==> config.mk <==
export PLATFORM = ihp-sg13g2
export DESIGN_NAME = sdram_arb2_flat
export DESIGN_NICKNAME = d
export VERILOG_FILES = /design/src/rtl/sdram_arb2_if.sv /design/src/rtl/sdram_arb2.sv /design/src/flat_wrapper.sv
export SDC_FILE = /design/constraint.sdc
export NUM_CORES = 1
export LEC_CHECK = 0
export BUFFER_PORTS_ARGS = -buffer_cell sg13g2_buf_1
export CAP_MARGIN = 20
export CORE_MARGIN = 24
export CORE_UTILIZATION = 45
export CTS_CLUSTER_SIZE = 8
export DETAILED_ROUTE_END_ITERATION = 10
export PLACE_DENSITY = 0.77
export SETUP_SLACK_MARGIN = 0.4
export SYNTH_ARGS = -nofsm -noshare
export SYNTH_HDL_FRONTEND = slang
export SYNTH_SLANG_ARGS = --single-unit
==> constraint.sdc <==
create_clock -name clk -period 1.2 [get_ports clk]
set_input_delay 0.24 -clock clk [delete_from_list [all_inputs] [get_ports clk]]
set_output_delay 0.24 -clock clk [all_outputs]
set_load 0.02 [all_outputs]
==> src/rtl/sdram_arb2_if.sv <==
// Single-request SDRAM handshake bundle: addr/r/w/dw toward the target,
// dr/busy back toward the requester. The same bundle is used on both sides
// of the arbiter (requester ports and the controller port).
interface sdram_arb2_if #(
    parameter int ADDR_W = 24,
    parameter int DATA_W = 16
) ();
    logic [ADDR_W-1:0] addr;
    logic              r;
    logic              w;
    logic [DATA_W-1:0] dw;
    logic [DATA_W-1:0] dr;
    logic              busy;

    // Requester side: issues requests, observes busy and read data.
    modport master (output addr, output r, output w, output dw,
                    input  dr,   input  busy);

    // Target side: receives requests, reports busy and read data.
    modport slave  (input  addr, input  r, input  w, input  dw,
                    output dr,   output busy);
endinterface

==> src/rtl/sdram_arb2.sv <==
// Two-port round-robin arbiter in front of one SDRAM controller.
// Each port latches a single one-cycle request into a pending register;
// the FSM grants one pending port at a time, pulses m_r/m_w for one cycle,
// follows m_busy high then low, and returns read data to the granted port.
module sdram_arb2 #(
    parameter int bankBits = 2,
    parameter int rowBits  = 13,
    parameter int colBits  = 9,
    parameter int dataBits = 16
) (
    input  logic         clk,
    input  logic         rstn,
    sdram_arb2_if.slave  p0,
    sdram_arb2_if.slave  p1,
    sdram_arb2_if.master m
);
    localparam int addrBits = bankBits + rowBits + colBits;

    typedef enum logic [1:0] {
        IDLE    = 2'd0,
        ISSUE   = 2'd1,
        WAIT_HI = 2'd2,
        WAIT_LO = 2'd3
    } state_t;

    state_t                state_q, state_d;
    logic [1:0]            pend_q, pend_d;
    logic [1:0]            op_rd_q, op_rd_d;
    logic [addrBits-1:0]   paddr_q [2];
    logic [addrBits-1:0]   paddr_d [2];
    logic [dataBits-1:0]   pdw_q [2];
    logic [dataBits-1:0]   pdw_d [2];
    logic [dataBits-1:0]   dr_q [2];
    logic [dataBits-1:0]   dr_d [2];
    logic                  gnt_q, gnt_d;     // port currently granted
    logic                  prio_q, prio_d;   // port preferred when both pend
    logic [addrBits-1:0]   m_addr_q, m_addr_d;
    logic [dataBits-1:0]   m_dw_q, m_dw_d;
    logic                  m_r_q, m_r_d;
    logic                  m_w_q, m_w_d;

    logic [1:0]            rq_r_s, rq_w_s;
    logic [addrBits-1:0]   rq_addr_s [2];
    logic [dataBits-1:0]   rq_dw_s [2];
    logic                  sel_s;

    // Gather both request ports into indexable form.
    always_comb begin
        rq_r_s       = {p1.r, p0.r};
        rq_w_s       = {p1.w, p0.w};
        rq_addr_s[0] = p0.addr;
        rq_addr_s[1] = p1.addr;
        rq_dw_s[0]   = p0.dw;
        rq_dw_s[1]   = p1.dw;
    end

    // Next-state logic: request capture, grant selection and handshake.
    always_comb begin
        state_d  = state_q;
        pend_d   = pend_q;
        op_rd_d  = op_rd_q;
        paddr_d  = paddr_q;
        pdw_d    = pdw_q;
        dr_d     = dr_q;
        gnt_d    = gnt_q;
        prio_d   = prio_q;
        m_addr_d = m_addr_q;
        m_dw_d   = m_dw_q;
        m_r_d    = 1'b0;
        m_w_d    = 1'b0;
        sel_s    = 1'b0;

        // A port only accepts a pulse while it has nothing pending; read wins
        // when r and w arrive together.
        for (int i = 0; i < 2; i++) begin
            if (!pend_q[i] && (rq_r_s[i] || rq_w_s[i])) begin
                pend_d[i]  = 1'b1;
                op_rd_d[i] = rq_r_s[i];
                paddr_d[i] = rq_addr_s[i];
                pdw_d[i]   = rq_dw_s[i];
            end else begin
                pend_d[i]  = pend_d[i];
            end
        end

        case (state_q)
            IDLE: begin
                if ((pend_q != 2'b00) && !m.busy) begin
                    if (pend_q == 2'b11) begin
                        sel_s = prio_q;
                    end else begin
                        sel_s = pend_q[1];
                    end
                    gnt_d    = sel_s;
                    prio_d   = ~sel_s;
                    m_addr_d = paddr_q[sel_s];
                    m_dw_d   = pdw_q[sel_s];
                    m_r_d    = op_rd_q[sel_s];
                    m_w_d    = ~op_rd_q[sel_s];
                    state_d  = ISSUE;
                end else begin
                    state_d  = IDLE;
                end
            end
            ISSUE: begin
                // The r/w pulse is visible during this state only.
                state_d = WAIT_HI;
            end
            WAIT_HI: begin
                if (m.busy) begin
                    state_d = WAIT_LO;
                end else begin
                    state_d = WAIT_HI;
                end
            end
            WAIT_LO: begin
                if (!m.busy) begin
                    if (op_rd_q[gnt_q]) begin
                        dr_d[gnt_q] = m.dr;
                    end else begin
                        dr_d[gnt_q] = dr_q[gnt_q];
                    end
                    pend_d[gnt_q] = 1'b0;
                    state_d       = IDLE;
                end else begin
                    state_d       = WAIT_LO;
                end
            end
            default: begin
                state_d = IDLE;
            end
        endcase
    end

    // State and output registers; reset abandons any in-flight operation.
    always_ff @(posedge clk or negedge rstn) begin
        if (!rstn) begin
            state_q    <= IDLE;
            pend_q     <= 2'b00;
            op_rd_q    <= 2'b00;
            paddr_q[0] <= {addrBits{1'b0}};
            paddr_q[1] <= {addrBits{1'b0}};
            pdw_q[0]   <= {dataBits{1'b0}};
            pdw_q[1]   <= {dataBits{1'b0}};
            dr_q[0]    <= {dataBits{1'b0}};
            dr_q[1]    <= {dataBits{1'b0}};
            gnt_q      <= 1'b0;
            prio_q     <= 1'b0;
            m_addr_q   <= {addrBits{1'b0}};
            m_dw_q     <= {dataBits{1'b0}};
            m_r_q      <= 1'b0;
            m_w_q      <= 1'b0;
        end else begin
            state_q    <= state_d;
            pend_q     <= pend_d;
            op_rd_q    <= op_rd_d;
            paddr_q    <= paddr_d;
            pdw_q      <= pdw_d;
            dr_q       <= dr_d;
            gnt_q      <= gnt_d;
            prio_q     <= prio_d;
            m_addr_q   <= m_addr_d;
            m_dw_q     <= m_dw_d;
            m_r_q      <= m_r_d;
            m_w_q      <= m_w_d;
        end
    end

    assign p0.busy = pend_q[0];
    assign p1.busy = pend_q[1];
    assign p0.dr   = dr_q[0];
    assign p1.dr   = dr_q[1];
    assign m.addr  = m_addr_q;
    assign m.dw    = m_dw_q;
    assign m.r     = m_r_q;
    assign m.w     = m_w_q;
endmodule

==> src/flat_wrapper.sv <==
// flat-port wrapper written by rule: the top's interface ports become plain ports
module sdram_arb2_flat 
#(
    parameter int bankBits = 2,
    parameter int rowBits  = 13,
    parameter int colBits  = 9,
    parameter int dataBits = 16
)
  (clk, rstn, p0_addr, p0_r, p0_w, p0_dw, p0_dr, p0_busy, p1_addr, p1_r, p1_w, p1_dw, p1_dr, p1_busy, m_addr, m_r, m_w, m_dw, m_dr, m_busy);
  sdram_arb2_if #(.ADDR_W(24), .DATA_W(16)) p0_i ();
  sdram_arb2_if #(.ADDR_W(24), .DATA_W(16)) p1_i ();
  sdram_arb2_if #(.ADDR_W(24), .DATA_W(16)) m_i ();
  input  logic clk;
  input  logic rstn;
  input wire logic [$bits(p0_i.addr)-1:0] p0_addr;
  input wire logic [$bits(p0_i.r)-1:0] p0_r;
  input wire logic [$bits(p0_i.w)-1:0] p0_w;
  input wire logic [$bits(p0_i.dw)-1:0] p0_dw;
  output wire logic [$bits(p0_i.dr)-1:0] p0_dr;
  output wire logic [$bits(p0_i.busy)-1:0] p0_busy;
  input wire logic [$bits(p1_i.addr)-1:0] p1_addr;
  input wire logic [$bits(p1_i.r)-1:0] p1_r;
  input wire logic [$bits(p1_i.w)-1:0] p1_w;
  input wire logic [$bits(p1_i.dw)-1:0] p1_dw;
  output wire logic [$bits(p1_i.dr)-1:0] p1_dr;
  output wire logic [$bits(p1_i.busy)-1:0] p1_busy;
  output wire logic [$bits(m_i.addr)-1:0] m_addr;
  output wire logic [$bits(m_i.r)-1:0] m_r;
  output wire logic [$bits(m_i.w)-1:0] m_w;
  output wire logic [$bits(m_i.dw)-1:0] m_dw;
  input wire logic [$bits(m_i.dr)-1:0] m_dr;
  input wire logic [$bits(m_i.busy)-1:0] m_busy;
  assign p0_i.addr = p0_addr;
  assign p0_i.r = p0_r;
  assign p0_i.w = p0_w;
  assign p0_i.dw = p0_dw;
  assign p0_dr = p0_i.dr;
  assign p0_busy = p0_i.busy;
  assign p1_i.addr = p1_addr;
  assign p1_i.r = p1_r;
  assign p1_i.w = p1_w;
  assign p1_i.dw = p1_dw;
  assign p1_dr = p1_i.dr;
  assign p1_busy = p1_i.busy;
  assign m_addr = m_i.addr;
  assign m_r = m_i.r;
  assign m_w = m_i.w;
  assign m_dw = m_i.dw;
  assign m_i.dr = m_dr;
  assign m_i.busy = m_busy;
  sdram_arb2 #(.bankBits(bankBits), .rowBits(rowBits), .colBits(colBits), .dataBits(dataBits)) u_core (.clk(clk), .rstn(rstn), .p0(p0_i), .p1(p1_i), .m(m_i));
endmodule
==> metrics.md, run 1 <==
| Metric | Value |
|---|---|
| Avg Inst Size Synth | `24.6 sq um` |
| Die area | `0.0457 sq mm` |
| Worst setup SP type | `register` |
| Drt drc | `0` |
| Row count | `43` |
| Min Hold Slack | `0.0593 ns` |
| Detailed-route via count | `5456` |
| Min Clock Period, post-route | `1.01 ns` |
| Core Region | `0.0269 sq mm` |
| Final WL | `32200 microns` |
| Yosys cell types | `22` |
| CTS tree | `built` |
| Synthesis Warnings | `1` |
| Yosys reg bits | `162` |
| Reg2reg setup slack | `0.19 ns` |
| GR Util Metal4 | `0.224%` |
| Clk buf depth | `3` |
| GRT Total Usage | `9.19%` |
| Leak pwr | `733 nW` |
| Die height | `214 microns` |
| Vias/cell | `6.01` |
| NumNets Final | `1008` |
| Worst Hold End | `u_core.pdw_q[4]` |
| Placed cells | `735` |
| Tap cell count | `0` |
| Total chip power | `0.0263 W` |
| Post-synthesis sequential area ratio | `64.2%` |
| Clock sinks | `162` |
| Share of cells above drive strength 1 | `35.8%` |
| Final setup viols | `0` |
| Crit-path max FO | `8` |
| Setup Skew | `0.00634 ns` |
| PwrDens | `1370 mW/mm^2` |
| WHS Path Cells | `2` |
| Post-DP HPWL | `20700 microns` |
| Metal2 usage | `25.4%` |
| Hold crit path type | `in -> reg` |
| Area Growth Syn to Fin | `55.5%` |
| Violated checks | `fanout limit` |
| Mapped Cells | `502` |
| Detail Route Antenna Nets | `0` |
| Status | `finished with violations` |
| Post-synthesis instance area | `0.0124 sq mm` |
| CTS clk-pin slew, worst paths | `0.03 ns` |
| FF-to-FF End | `u_core.m.addr[13]` |
| R2r worst-path depth | `6` |
| GRT overflow | `0` |
| Metal3 routed WL | `12200 microns` |
| Least-Margin Pin Slew | `0.213 ns` |
| Metal3 Track Usage GR | `12.6%` |
| Max_cap viols | `0` |
| Final Cycle Share | `84.6%` |
| PortBufs | `178` |
| Ports | `179` |
| Vias in the first global route | `5698` |
| Kind of critical path | `reg -> reg` |
| Max VDD drop | `17.7 mV` |
| Final std cells w/o fill | `908` |
| FF-to-FF Start | `u_core.state_q[0]` |
| WP data required | `1.43 ns` |
| Metal2 Wirelength | `18900 microns` |
| DR WL/cell | `35.4 microns` |
| Total CTS buffers | `49` |
| Die X-Extent | `214 microns` |
| H-Tree Depth | `5` |
| Max Fclk | `0.986 GHz` |
| First-pass GRT wire length | `46000 microns` |
| Slew margin rel. | `91.5%` |
| Worst-Skew Late Latency | `0.37 ns` |
| Number of DRC markers in iteration 0 | `323` |
| Initial antenna violation count | `0` |
| Ant diodes | `0` |
| Starting density of the core | `45.9%` |
| GRT busiest layer | `Metal2` |
| Largest net degree at the start of global routing | `17` |
| RSZ-0062 raised after global routing | `yes` |
| CP Capture Type | `register` |
| Min-delay src | `p1_dw[4]` |
| Placer Congestion | `0.581` |
| Final hold vios | `0` |
| DR WL Metal4 | `1020 microns` |
| Root buf cell | `buf_8` |
| DRT Pass-1 Iters | `4` |
| Max-fanout violation count | `1` |
| Post-Synthesis Net Count | `605` |
| Slew Limit Fails | `0` |
| Hold_buf cts | `0` |
| Worst endpoint data arrival time | `1.24 ns` |
## routing by layer
| layer | vias up | part of all wire (%) |
|---|---|---|
| Metal1 | 2684 | - |
| Metal2 | 2638 | 59 |
| Metal3 | 134 | 38 |
| Metal4 | 0 | 3.2 |
| Metal5 | - | 0 |
## registers in the layout, summed over array words and instances (netlist names)
signal / flops
u_core.m.dw: 16
u_core.m.r: 1
u_core.p1.dr: 16
u_core.gnt_q: 1
u_core.p0.dr: 16
u_core.m.w: 1
u_core.pend_q: 2
u_core.state_q: 2
u_core.op_rd_q: 2
u_core.pdw_q: 32
u_core.prio_q: 1
u_core.m.addr: 24
u_core.paddr_q: 48
## worst max path at each step
stage                            from                 to  slack, ns
detailed placement             m_busy  u_core.m.addr[12]      -0.07
floorplan                      m_busy  u_core.m.addr[10]       0.28
finish              u_core.state_q[0]  u_core.m.addr[13]       0.19
global route        u_core.state_q[1]   u_core.p0.dr[13]       0.14
global placement               m_busy   u_core.m.addr[6]        0.1
CTS                 u_core.state_q[0]  u_core.m.addr[13]       0.20
## cell usage in the layout, fill, tap and decap left out, types with 3 or more instances in the layout
cell	Yosys	final
buf_16	4	41
a21oi_2	0	11
nor2_2	2	6
a21oi_1	42	31
buf_4	2	6
inv_1	86	87
a221oi_1	40	40
dfrbpq_1	162	85
buf_2	13	24
mux2_1	114	114
dfrbpq_2	0	77
buf_8	14	151
buf_1	0	215
nand2_2	1	3
## area by class of cell
class	count	area [sq um]
flip-flops and latches	162	8080
fillers	1000	7690
repair buffers	385	5760
multi-input cells	221	3380
clock buffers	52	1530
inverters	86	470
clock inverters	2	10.9
## logic make-up after synthesis
group           Yosys count  synth area share [%]
mux                     114                  16.7
compound gates           86                  8.16
buf+inv                 119                  9.11
flops                   162                  64.2
simple gates             21                  1.82
## synth_stat cells
master | instances | area [sq um]
nor2_1 | 5 | 36.3
nand2_2 | 1 | 10.9
or2_1 | 1 | 9.07
dfrbpq_1 | 162 | 7940
nor2_2 | 2 | 21.8
inv_1 | 86 | 468
buf_16 | 4 | 181
buf_4 | 2 | 29.0
a21o_1 | 2 | 25.4
and4_1 | 1 | 14.5
nand2_1 | 4 | 29.0
nor4_2 | 2 | 43.5
and3_2 | 2 | 25.4
a21oi_1 | 42 | 381
buf_2 | 13 | 118
a22oi_1 | 2 | 21.7
buf_8 | 14 | 330
nand2b_1 | 1 | 9.07
nor3_2 | 1 | 16.3
nand3_1 | 1 | 9.07
a221oi_1 | 40 | 581
mux2_1 | 114 | 2070
## where the power goes
group / internal [W] / switching (W)
registers: 0.0111 / 0.00125
clock network: 0.00398 / 0.00181
logic: 0.00507 / 0.00300
## what timing repair did
action,CTS,global route
setup buffers,83,36
endpoints found under the setup margin,221,237
endpoints found under the hold margin,0,0
pin swaps,13,15
resized for setup,312,70
## worst max-delay path, stage by stage, from the launching register on
cell and delay, ns:
dfrbpq_2 0.19, nor3_2 0.15, and3_2 0.22, buf_8 0.10
buf_16 0.07, buf_16 0.07, a221oi_1 0.08
## per-stage QoR
| stage | setup WS (ns) | utilization (%) | setup TNS [ns] | instance area (sq um) |
|---|---|---|---|---|
| floorplan | 0.280 | - | 0 | 12500 |
| global placement | 0.0959 | 52.1 | 0 | 14000 |
| detailed placement | -0.0670 | 52.1 | -0.446 | 14000 |
| CTS | 0.196 | 67.9 | 0 | 18300 |
| global route | 0.144 | 71.4 | 0 | 19200 |
| finish | 0.185 | 71.4 | 0 | 19200 |
Note: power is estimated with default switching activity, not from simulation.
==> run 2, diff against run 1 <==
PLACE_DENSITY = 0.8   (was 0.77)
clock period = 0.9 ns   (was 1.2 ns; I/O delays follow)
==> run 2 against run 1 <==
The run ends with fanout limit, setup timing unresolved. Clock-buffer cell count unchanged. Clock skew up 0.0019 ns. Hold slack worse by 0.037 ns. Cell area up 6.3%. Non-clock buffer count up 85. Die area unchanged. Global-route usage up 0.76 points. Setup slack worse by 0.30 ns. Register-to-register slack worse by 0.30 ns. Sequential power up 33%. Flip-flop and latch count unchanged. Critical endpoint is now u_core.p0.dr[13]. Highest routed layer unchanged.
==> metrics.md, run 2 (synthesis gave the netlist of run 1 again) <==
| Metric | Value |
|---|---|
| Filler instances | `886` |
| Initial antenna violation count | `0` |
| Tap cell count | `0` |
| Leak pwr | `691 nW` |
| Finished Cell Area | `0.0204 sq mm` |
| Dpl ws | `-0.218 ns` |
| Least-Margin Pin Slew | `0.228 ns` |
| Final hold vios | `0` |
| Max Fclk | `0.983 GHz` |
| Ant diodes | `0` |
| Final WL | `35600 microns` |
| Slew margin rel. | `90.9%` |
| GRT Total Usage | `9.95%` |
| Max_cap viols | `0` |
| Post-DP HPWL | `19700 microns` |
| WP data required | `1.15 ns` |
| PwrDens | `1720 mW/mm^2` |
| Placed cells | `744` |
| Most flops, register | `u_core.paddr_q` |
| Max FFs per register | `48` |
| Worst endpoint data arrival time | `1.26 ns` |
| Worst setup SP type | `register` |
| CTS tree | `built` |
| Total chip power | `0.0352 W` |
| Largest net degree at the start of global routing | `17` |
| Row count | `43` |
| DRT Pass-1 Iters | `4` |
| Share of cells above drive strength 1 | `33.2%` |
| Drt drc | `0` |
| First-pass GRT wire length | `49300 microns` |
| Area occupied by multi-input gates | `0.00337 sq mm` |
| CP Capture Type | `register` |
| Die X-Extent | `214 microns` |
| Detail Route Antenna Nets | `0` |
| Final std cells w/o fill | `993` |
| Status | `finished with violations` |
| Violated checks | `fanout limit, setup timing` |
| Clock sinks | `162` |
| RSZ-0062 raised after global routing | `yes` |
| Crit path largest cell delay | `0.20 ns` |
| Placer Congestion | `0.565` |
| CP max stage cell | `dfrbpq_2` |
| Vias in the first global route | `5939` |
| Root buf cell | `buf_8` |
| Slew Limit Fails | `0` |
| Final setup margin | `-0.117 ns` |
| Commonest cells after routing, fill and taps aside | `211 x buf_1, 161 x buf_8, 114 x mux2_1, 87 x inv_1, 85 x dlygate4sd3_1` |
| PortBufs | `178` |
| Min Clock Period, post-route | `1.02 ns` |
| Final setup viols | `95` |
| Number of DRC markers in iteration 0 | `443` |
| DR WL/cell | `35.9 microns` |
| Crit path buf inv count | `3` |
| Crit-path max FO | `8` |
| GRT overflow | `0` |
| Core Region | `0.0269 sq mm` |
| H-Tree Depth | `5` |
| Hold crit path type | `in -> reg` |
| Total CTS buffers | `49` |
| Starting density of the core | `45.9%` |
| Area Growth Syn to Fin | `65.3%` |
| Ports | `179` |
| Worst-Skew Late Latency | `0.37 ns` |
| Clk buf depth | `3` |
| Final Cycle Share | `113%` |
| Most common cell after layout, fill and taps aside | `buf_1` |
| Max-fanout violation count | `1` |
| Die area | `0.0457 sq mm` |
| Max VDD drop | `18.1 mV` |
| Cell mode on critical path | `buf_2` |
| Kind of critical path | `reg -> reg` |
| CTS clk-pin slew, worst paths | `0.03 ns` |
| Vias/cell | `5.92` |
| Critical Path, Cell by Cell | `buf_2 -> nand2_2 -> nor4_2 -> buf_2 -> buf_8 -> mux2_1` |
| Crit path max-delay family | `buffers and inverters` |
| Reg area | `0.00808 sq mm` |
| Setup Skew | `0.00823 ns` |
| NumNets Final | `1093` |
| Detailed-route via count | `5875` |
| Die height | `214 microns` |
| Placement Cell Area | `0.0146 sq mm` |
## run 2: area by class of cell
type	instances	share of cell area, %
multi-input cells	221	16.5
clock inverters	2	0.0533
inverters	86	2.30
clock buffers	52	7.46
flip-flops and latches	162	39.5
repair buffers	470	34.1
## run 2: routing by layer
layer / global-route usage (%) / wire, microns / vias to the layer above
Metal5: 0 / 0 / -
Metal4: 0.283 / 1580 / 0
Metal1: - / - / 2860
Metal3: 12.9 / 12700 / 193
Metal2: 28.5 / 21300 / 2822
## run 2: worst register-to-register path, stage delays in order (launching register included)
cell	delay, ns
dfrbpq_2	0.20
buf_2	0.08
nand2_2	0.07
nor4_2	0.11
buf_2	0.15
buf_8	0.11
mux2_1	0.18
## run 2: final timing paths
path | startpoint | to | slack [ns] | depth (start not counted)
worst max-delay path | u_core.state_q[1] | u_core.p0.dr[13] | -0.12 | 6
min in group asynchronous | rstn | u_core.m.addr[14] | 0.14 | 2
worst min register to register | u_core.pdw_q[30] | u_core.m.dw[14] | 0.29 | 2
worst max register to register | u_core.state_q[1] | u_core.p0.dr[13] | -0.12 | 6
worst min-delay path | p1_dw[15] | u_core.pdw_q[15] | 0.02 | 2
max in group asynchronous | rstn | u_core.m.dw[15] | 0.46 | 3
## run 2: where the power goes
part | internal, W | switching (W)
sequential | 0.0149 | 0.00162
clock | 0.00531 | 0.00251
combinational | 0.00679 | 0.00413
total | 0.0270 | 0.00826
## run 2: metrics by stage
step                      hold slack, ns  util (%)  setup TNS, ns
after floorplan                    0.272         -              0
after global placement             0.275      54.3         -10.93
after detailed placement           0.280      54.3         -14.04
after CTS                       0.000151      73.6          -2.91
after global routing            0.000614      75.9         -11.79
final                             0.0222      75.9          -6.84
## run 2: repair_timing
| item | CTS | global route |
|---|---|---|
| endpoints found under the setup margin | 238 | 238 |
| gates resized for setup | 264 | 41 |
| endpoints found under the hold margin | 88 | 3 |
| setup buffers | 70 | 40 |
| hold buffers | 82 | 3 |
| pin swaps | 10 | 11 |
==> run 3, diff against run 2 <==
CORE_ASPECT_RATIO = 0.7   (was unset)
==> run 3 against run 2 <==
The flow still finishes with violations (fanout limit, setup timing). First-iteration DRC count down 16%. Largest cell class unchanged. Die area grew 0.55%. Clock-buffer cell count is 1 lower. Final cell count shrank 2.7%. Setup slack got worse by 0.028 ns. Sequential share of layout area rose by 0.73 points. Critical path type unchanged. Largest power group unchanged. Global-route usage shrank 0.96 points. Via count decreased by 4.7%.
==> metrics.md, run 3 (synthesis gave the netlist of run 1 again) <==
| Metric | Value |
|---|---|
| Most common cell after layout, fill and taps aside | `buf_1` |
| Least-Margin Pin Slew | `0.201 ns` |
| Total chip power | `0.0348 W` |
| Kind of critical path | `reg -> reg` |
| WP data required | `1.11 ns` |
| Initial antenna violation count | `0` |
| Setup Skew | `0.0157 ns` |
| CTS clk-pin slew, worst paths | `0.03 ns` |
| Placed cells | `745` |
| Clock sinks | `162` |
| NumNets Final | `1067` |
| Filler instances | `957` |
| WHS Path Cells | `2` |
| Reg2reg setup slack | `-0.15 ns` |
| First-pass GRT wire length | `46300 microns` |
| Starting density of the core | `45.9%` |
| Root buf cell | `buf_8` |
| Die height | `187 microns` |
| Vias in the first global route | `5832` |
| Most flops, register | `u_core.paddr_q` |
| FF-to-FF End | `u_core.m.dw[6]` |
| Metal3 routed WL | `13100 microns` |
| Max FFs per register | `48` |
| Final Cycle Share | `116%` |
| Commonest cells after routing, fill and taps aside | `205 x buf_1, 158 x buf_8, 114 x mux2_1, 87 x inv_1, 82 x dfrbpq_1` |
| Final setup viols | `114` |
| RSZ-0062 raised after global routing | `yes` |
| Crit-path max FO | `6` |
| Leak pwr | `694 nW` |
| Min-delay src | `p1_dw[1]` |
| Max_cap viols | `0` |
| Slew Limit Fails | `0` |
| Number of DRC markers in iteration 0 | `374` |
| GRT Total Usage | `8.99%` |
| Die X-Extent | `246 microns` |
| DR WL Metal4 | `838 microns` |
| Vias/cell | `5.80` |
| Cell mode on critical path | `buf_1` |
| Final std cells w/o fill | `966` |
| Ant diodes | `0` |
| Placer Congestion | `0.575` |
| Crit path largest cell delay | `0.19 ns` |
| Worst-Skew Late Latency | `0.37 ns` |
| CP max stage cell | `dfrbpq_2` |
| Detailed-route via count | `5600` |
| Tap cell count | `0` |
| CTS tree | `built` |
| Core Region | `0.0269 sq mm` |
| Final setup margin | `-0.146 ns` |
| Area Growth Syn to Fin | `62.3%` |
| Post-DP HPWL | `20500 microns` |
| Ports | `179` |
| Critical Path, Cell by Cell | `nor3_2 -> buf_2 -> buf_8 -> buf_1 -> buf_1 -> a21oi_1 -> a221oi_1` |
| Largest net degree at the start of global routing | `17` |
| Final hold vios | `0` |
| DRT Pass-1 Iters | `4` |
| Max-fanout violation count | `1` |
| Worst setup SP type | `register` |
| Detail Route Antenna Nets | `0` |
| Setup_tns | `-8.07 ns` |
| Share of cells above drive strength 1 | `32.6%` |
| PortBufs | `178` |
| CP Capture Type | `register` |
| GRT overflow | `0` |
| DR WL/cell | `34.1 microns` |
| Worst endpoint data arrival time | `1.26 ns` |
| Worst Hold End | `u_core.pdw_q[1]` |
| Max Fclk | `0.956 GHz` |
| Max VDD drop | `46.7 mV` |
| H-Tree Depth | `5` |
| PwrDens | `1740 mW/mm^2` |
| Final WL | `32900 microns` |
| Drt drc | `0` |
| Total CTS buffers | `49` |
| Hold crit path type | `in -> reg` |
| Min Clock Period, post-route | `1.05 ns` |
| Metal2 Wirelength | `19000 microns` |
| R2r worst-path depth | `7` |
| FF-to-FF Start | `u_core.state_q[0]` |
| Violated checks | `fanout limit, setup timing` |
| Die area | `0.0459 sq mm` |
| Row count | `36` |
| Status | `finished with violations` |
| Clk buf depth | `3` |
| Slew margin rel. | `92.0%` |
==> run 3: final cells by class <==
cell class | count | area (sq um) | area share (%)
clock buffer | 51 | 1520 | 7.57
sequential | 162 | 8080 | 40.3
clock inverter | 2 | 10.9 | 0.0542
timing repair buffer | 444 | 6660 | 33.2
inverter | 86 | 470 | 2.34
multi-input combinational | 221 | 3330 | 16.6
==> run 3: metal layers <==
layer | track usage, % | vias up | part of all wire, %
Metal5 | 0 | - | 0
Metal4 | 0.0485 | 0 | 2.5
Metal3 | 13.4 | 142 | 40
Metal2 | 23.8 | 2652 | 58
Metal1 | - | 2806 | -
==> run 3: power by group <==
group | switching [W] | total (W) | internal [W]
registers | 0.00164 | 0.0165 | 0.0149
logic | 0.00395 | 0.0106 | 0.00669
clock network | 0.00241 | 0.00771 | 0.00530
==> run 3: repair_timing <==
| action | CTS | global route |
|---|---|---|
| pin swaps | 8 | 9 |
| setup buffers | 64 | 32 |
| resized for setup | 267 | 27 |
| hold buffers | 51 | 21 |
| endpoints found under the hold margin | 53 | 24 |
| setup endpoints to repair | 238 | 238 |
==> run 3: worst max path at each step <==
stage | start | endpoint | slack, ns | depth (start not counted)
3_3_place_gp | m_busy | u_core.m.addr[12] | -0.11 | 6
3_5_place_dp | m_busy | u_core.m.dw[2] | -0.34 | 7
4_1_cts | u_core.state_q[1] | u_core.m.dw[1] | -0.09 | 6
2_1_floorplan | u_core.state_q[0] | u_core.m.addr[10] | 0.02 | 6
6_report | u_core.state_q[0] | u_core.m.dw[6] | -0.15 | 7
5_1_grt | u_core.state_q[1] | u_core.m.dw[6] | -0.23 | 7
==> run 3: worst max-delay path: cells and delay by family (launching register included) <==
| family | cells | cell delay [ns] |
|---|---|---|
| buf+inv | 4 | 0.38 |
| flops | 1 | 0.19 |
| compound gates | 2 | 0.18 |
| simple gates | 1 | 0.14 |
==> run 3: stage by stage <==
stage / area (sq um) / setup WS, ns / utilization (%) / hold slack [ns]
final: 20100 / -0.146 / 74.6 / 0.0184
after global routing: 20100 / -0.228 / 74.6 / -0.00143
after CTS: 19300 / -0.0927 / 71.8 / 0.0000840
after detailed placement: 14600 / -0.339 / 54.1 / 0.279
after global placement: 14600 / -0.115 / 54.1 / 0.275
after floorplan: 12600 / 0.0212 / - / 0.272
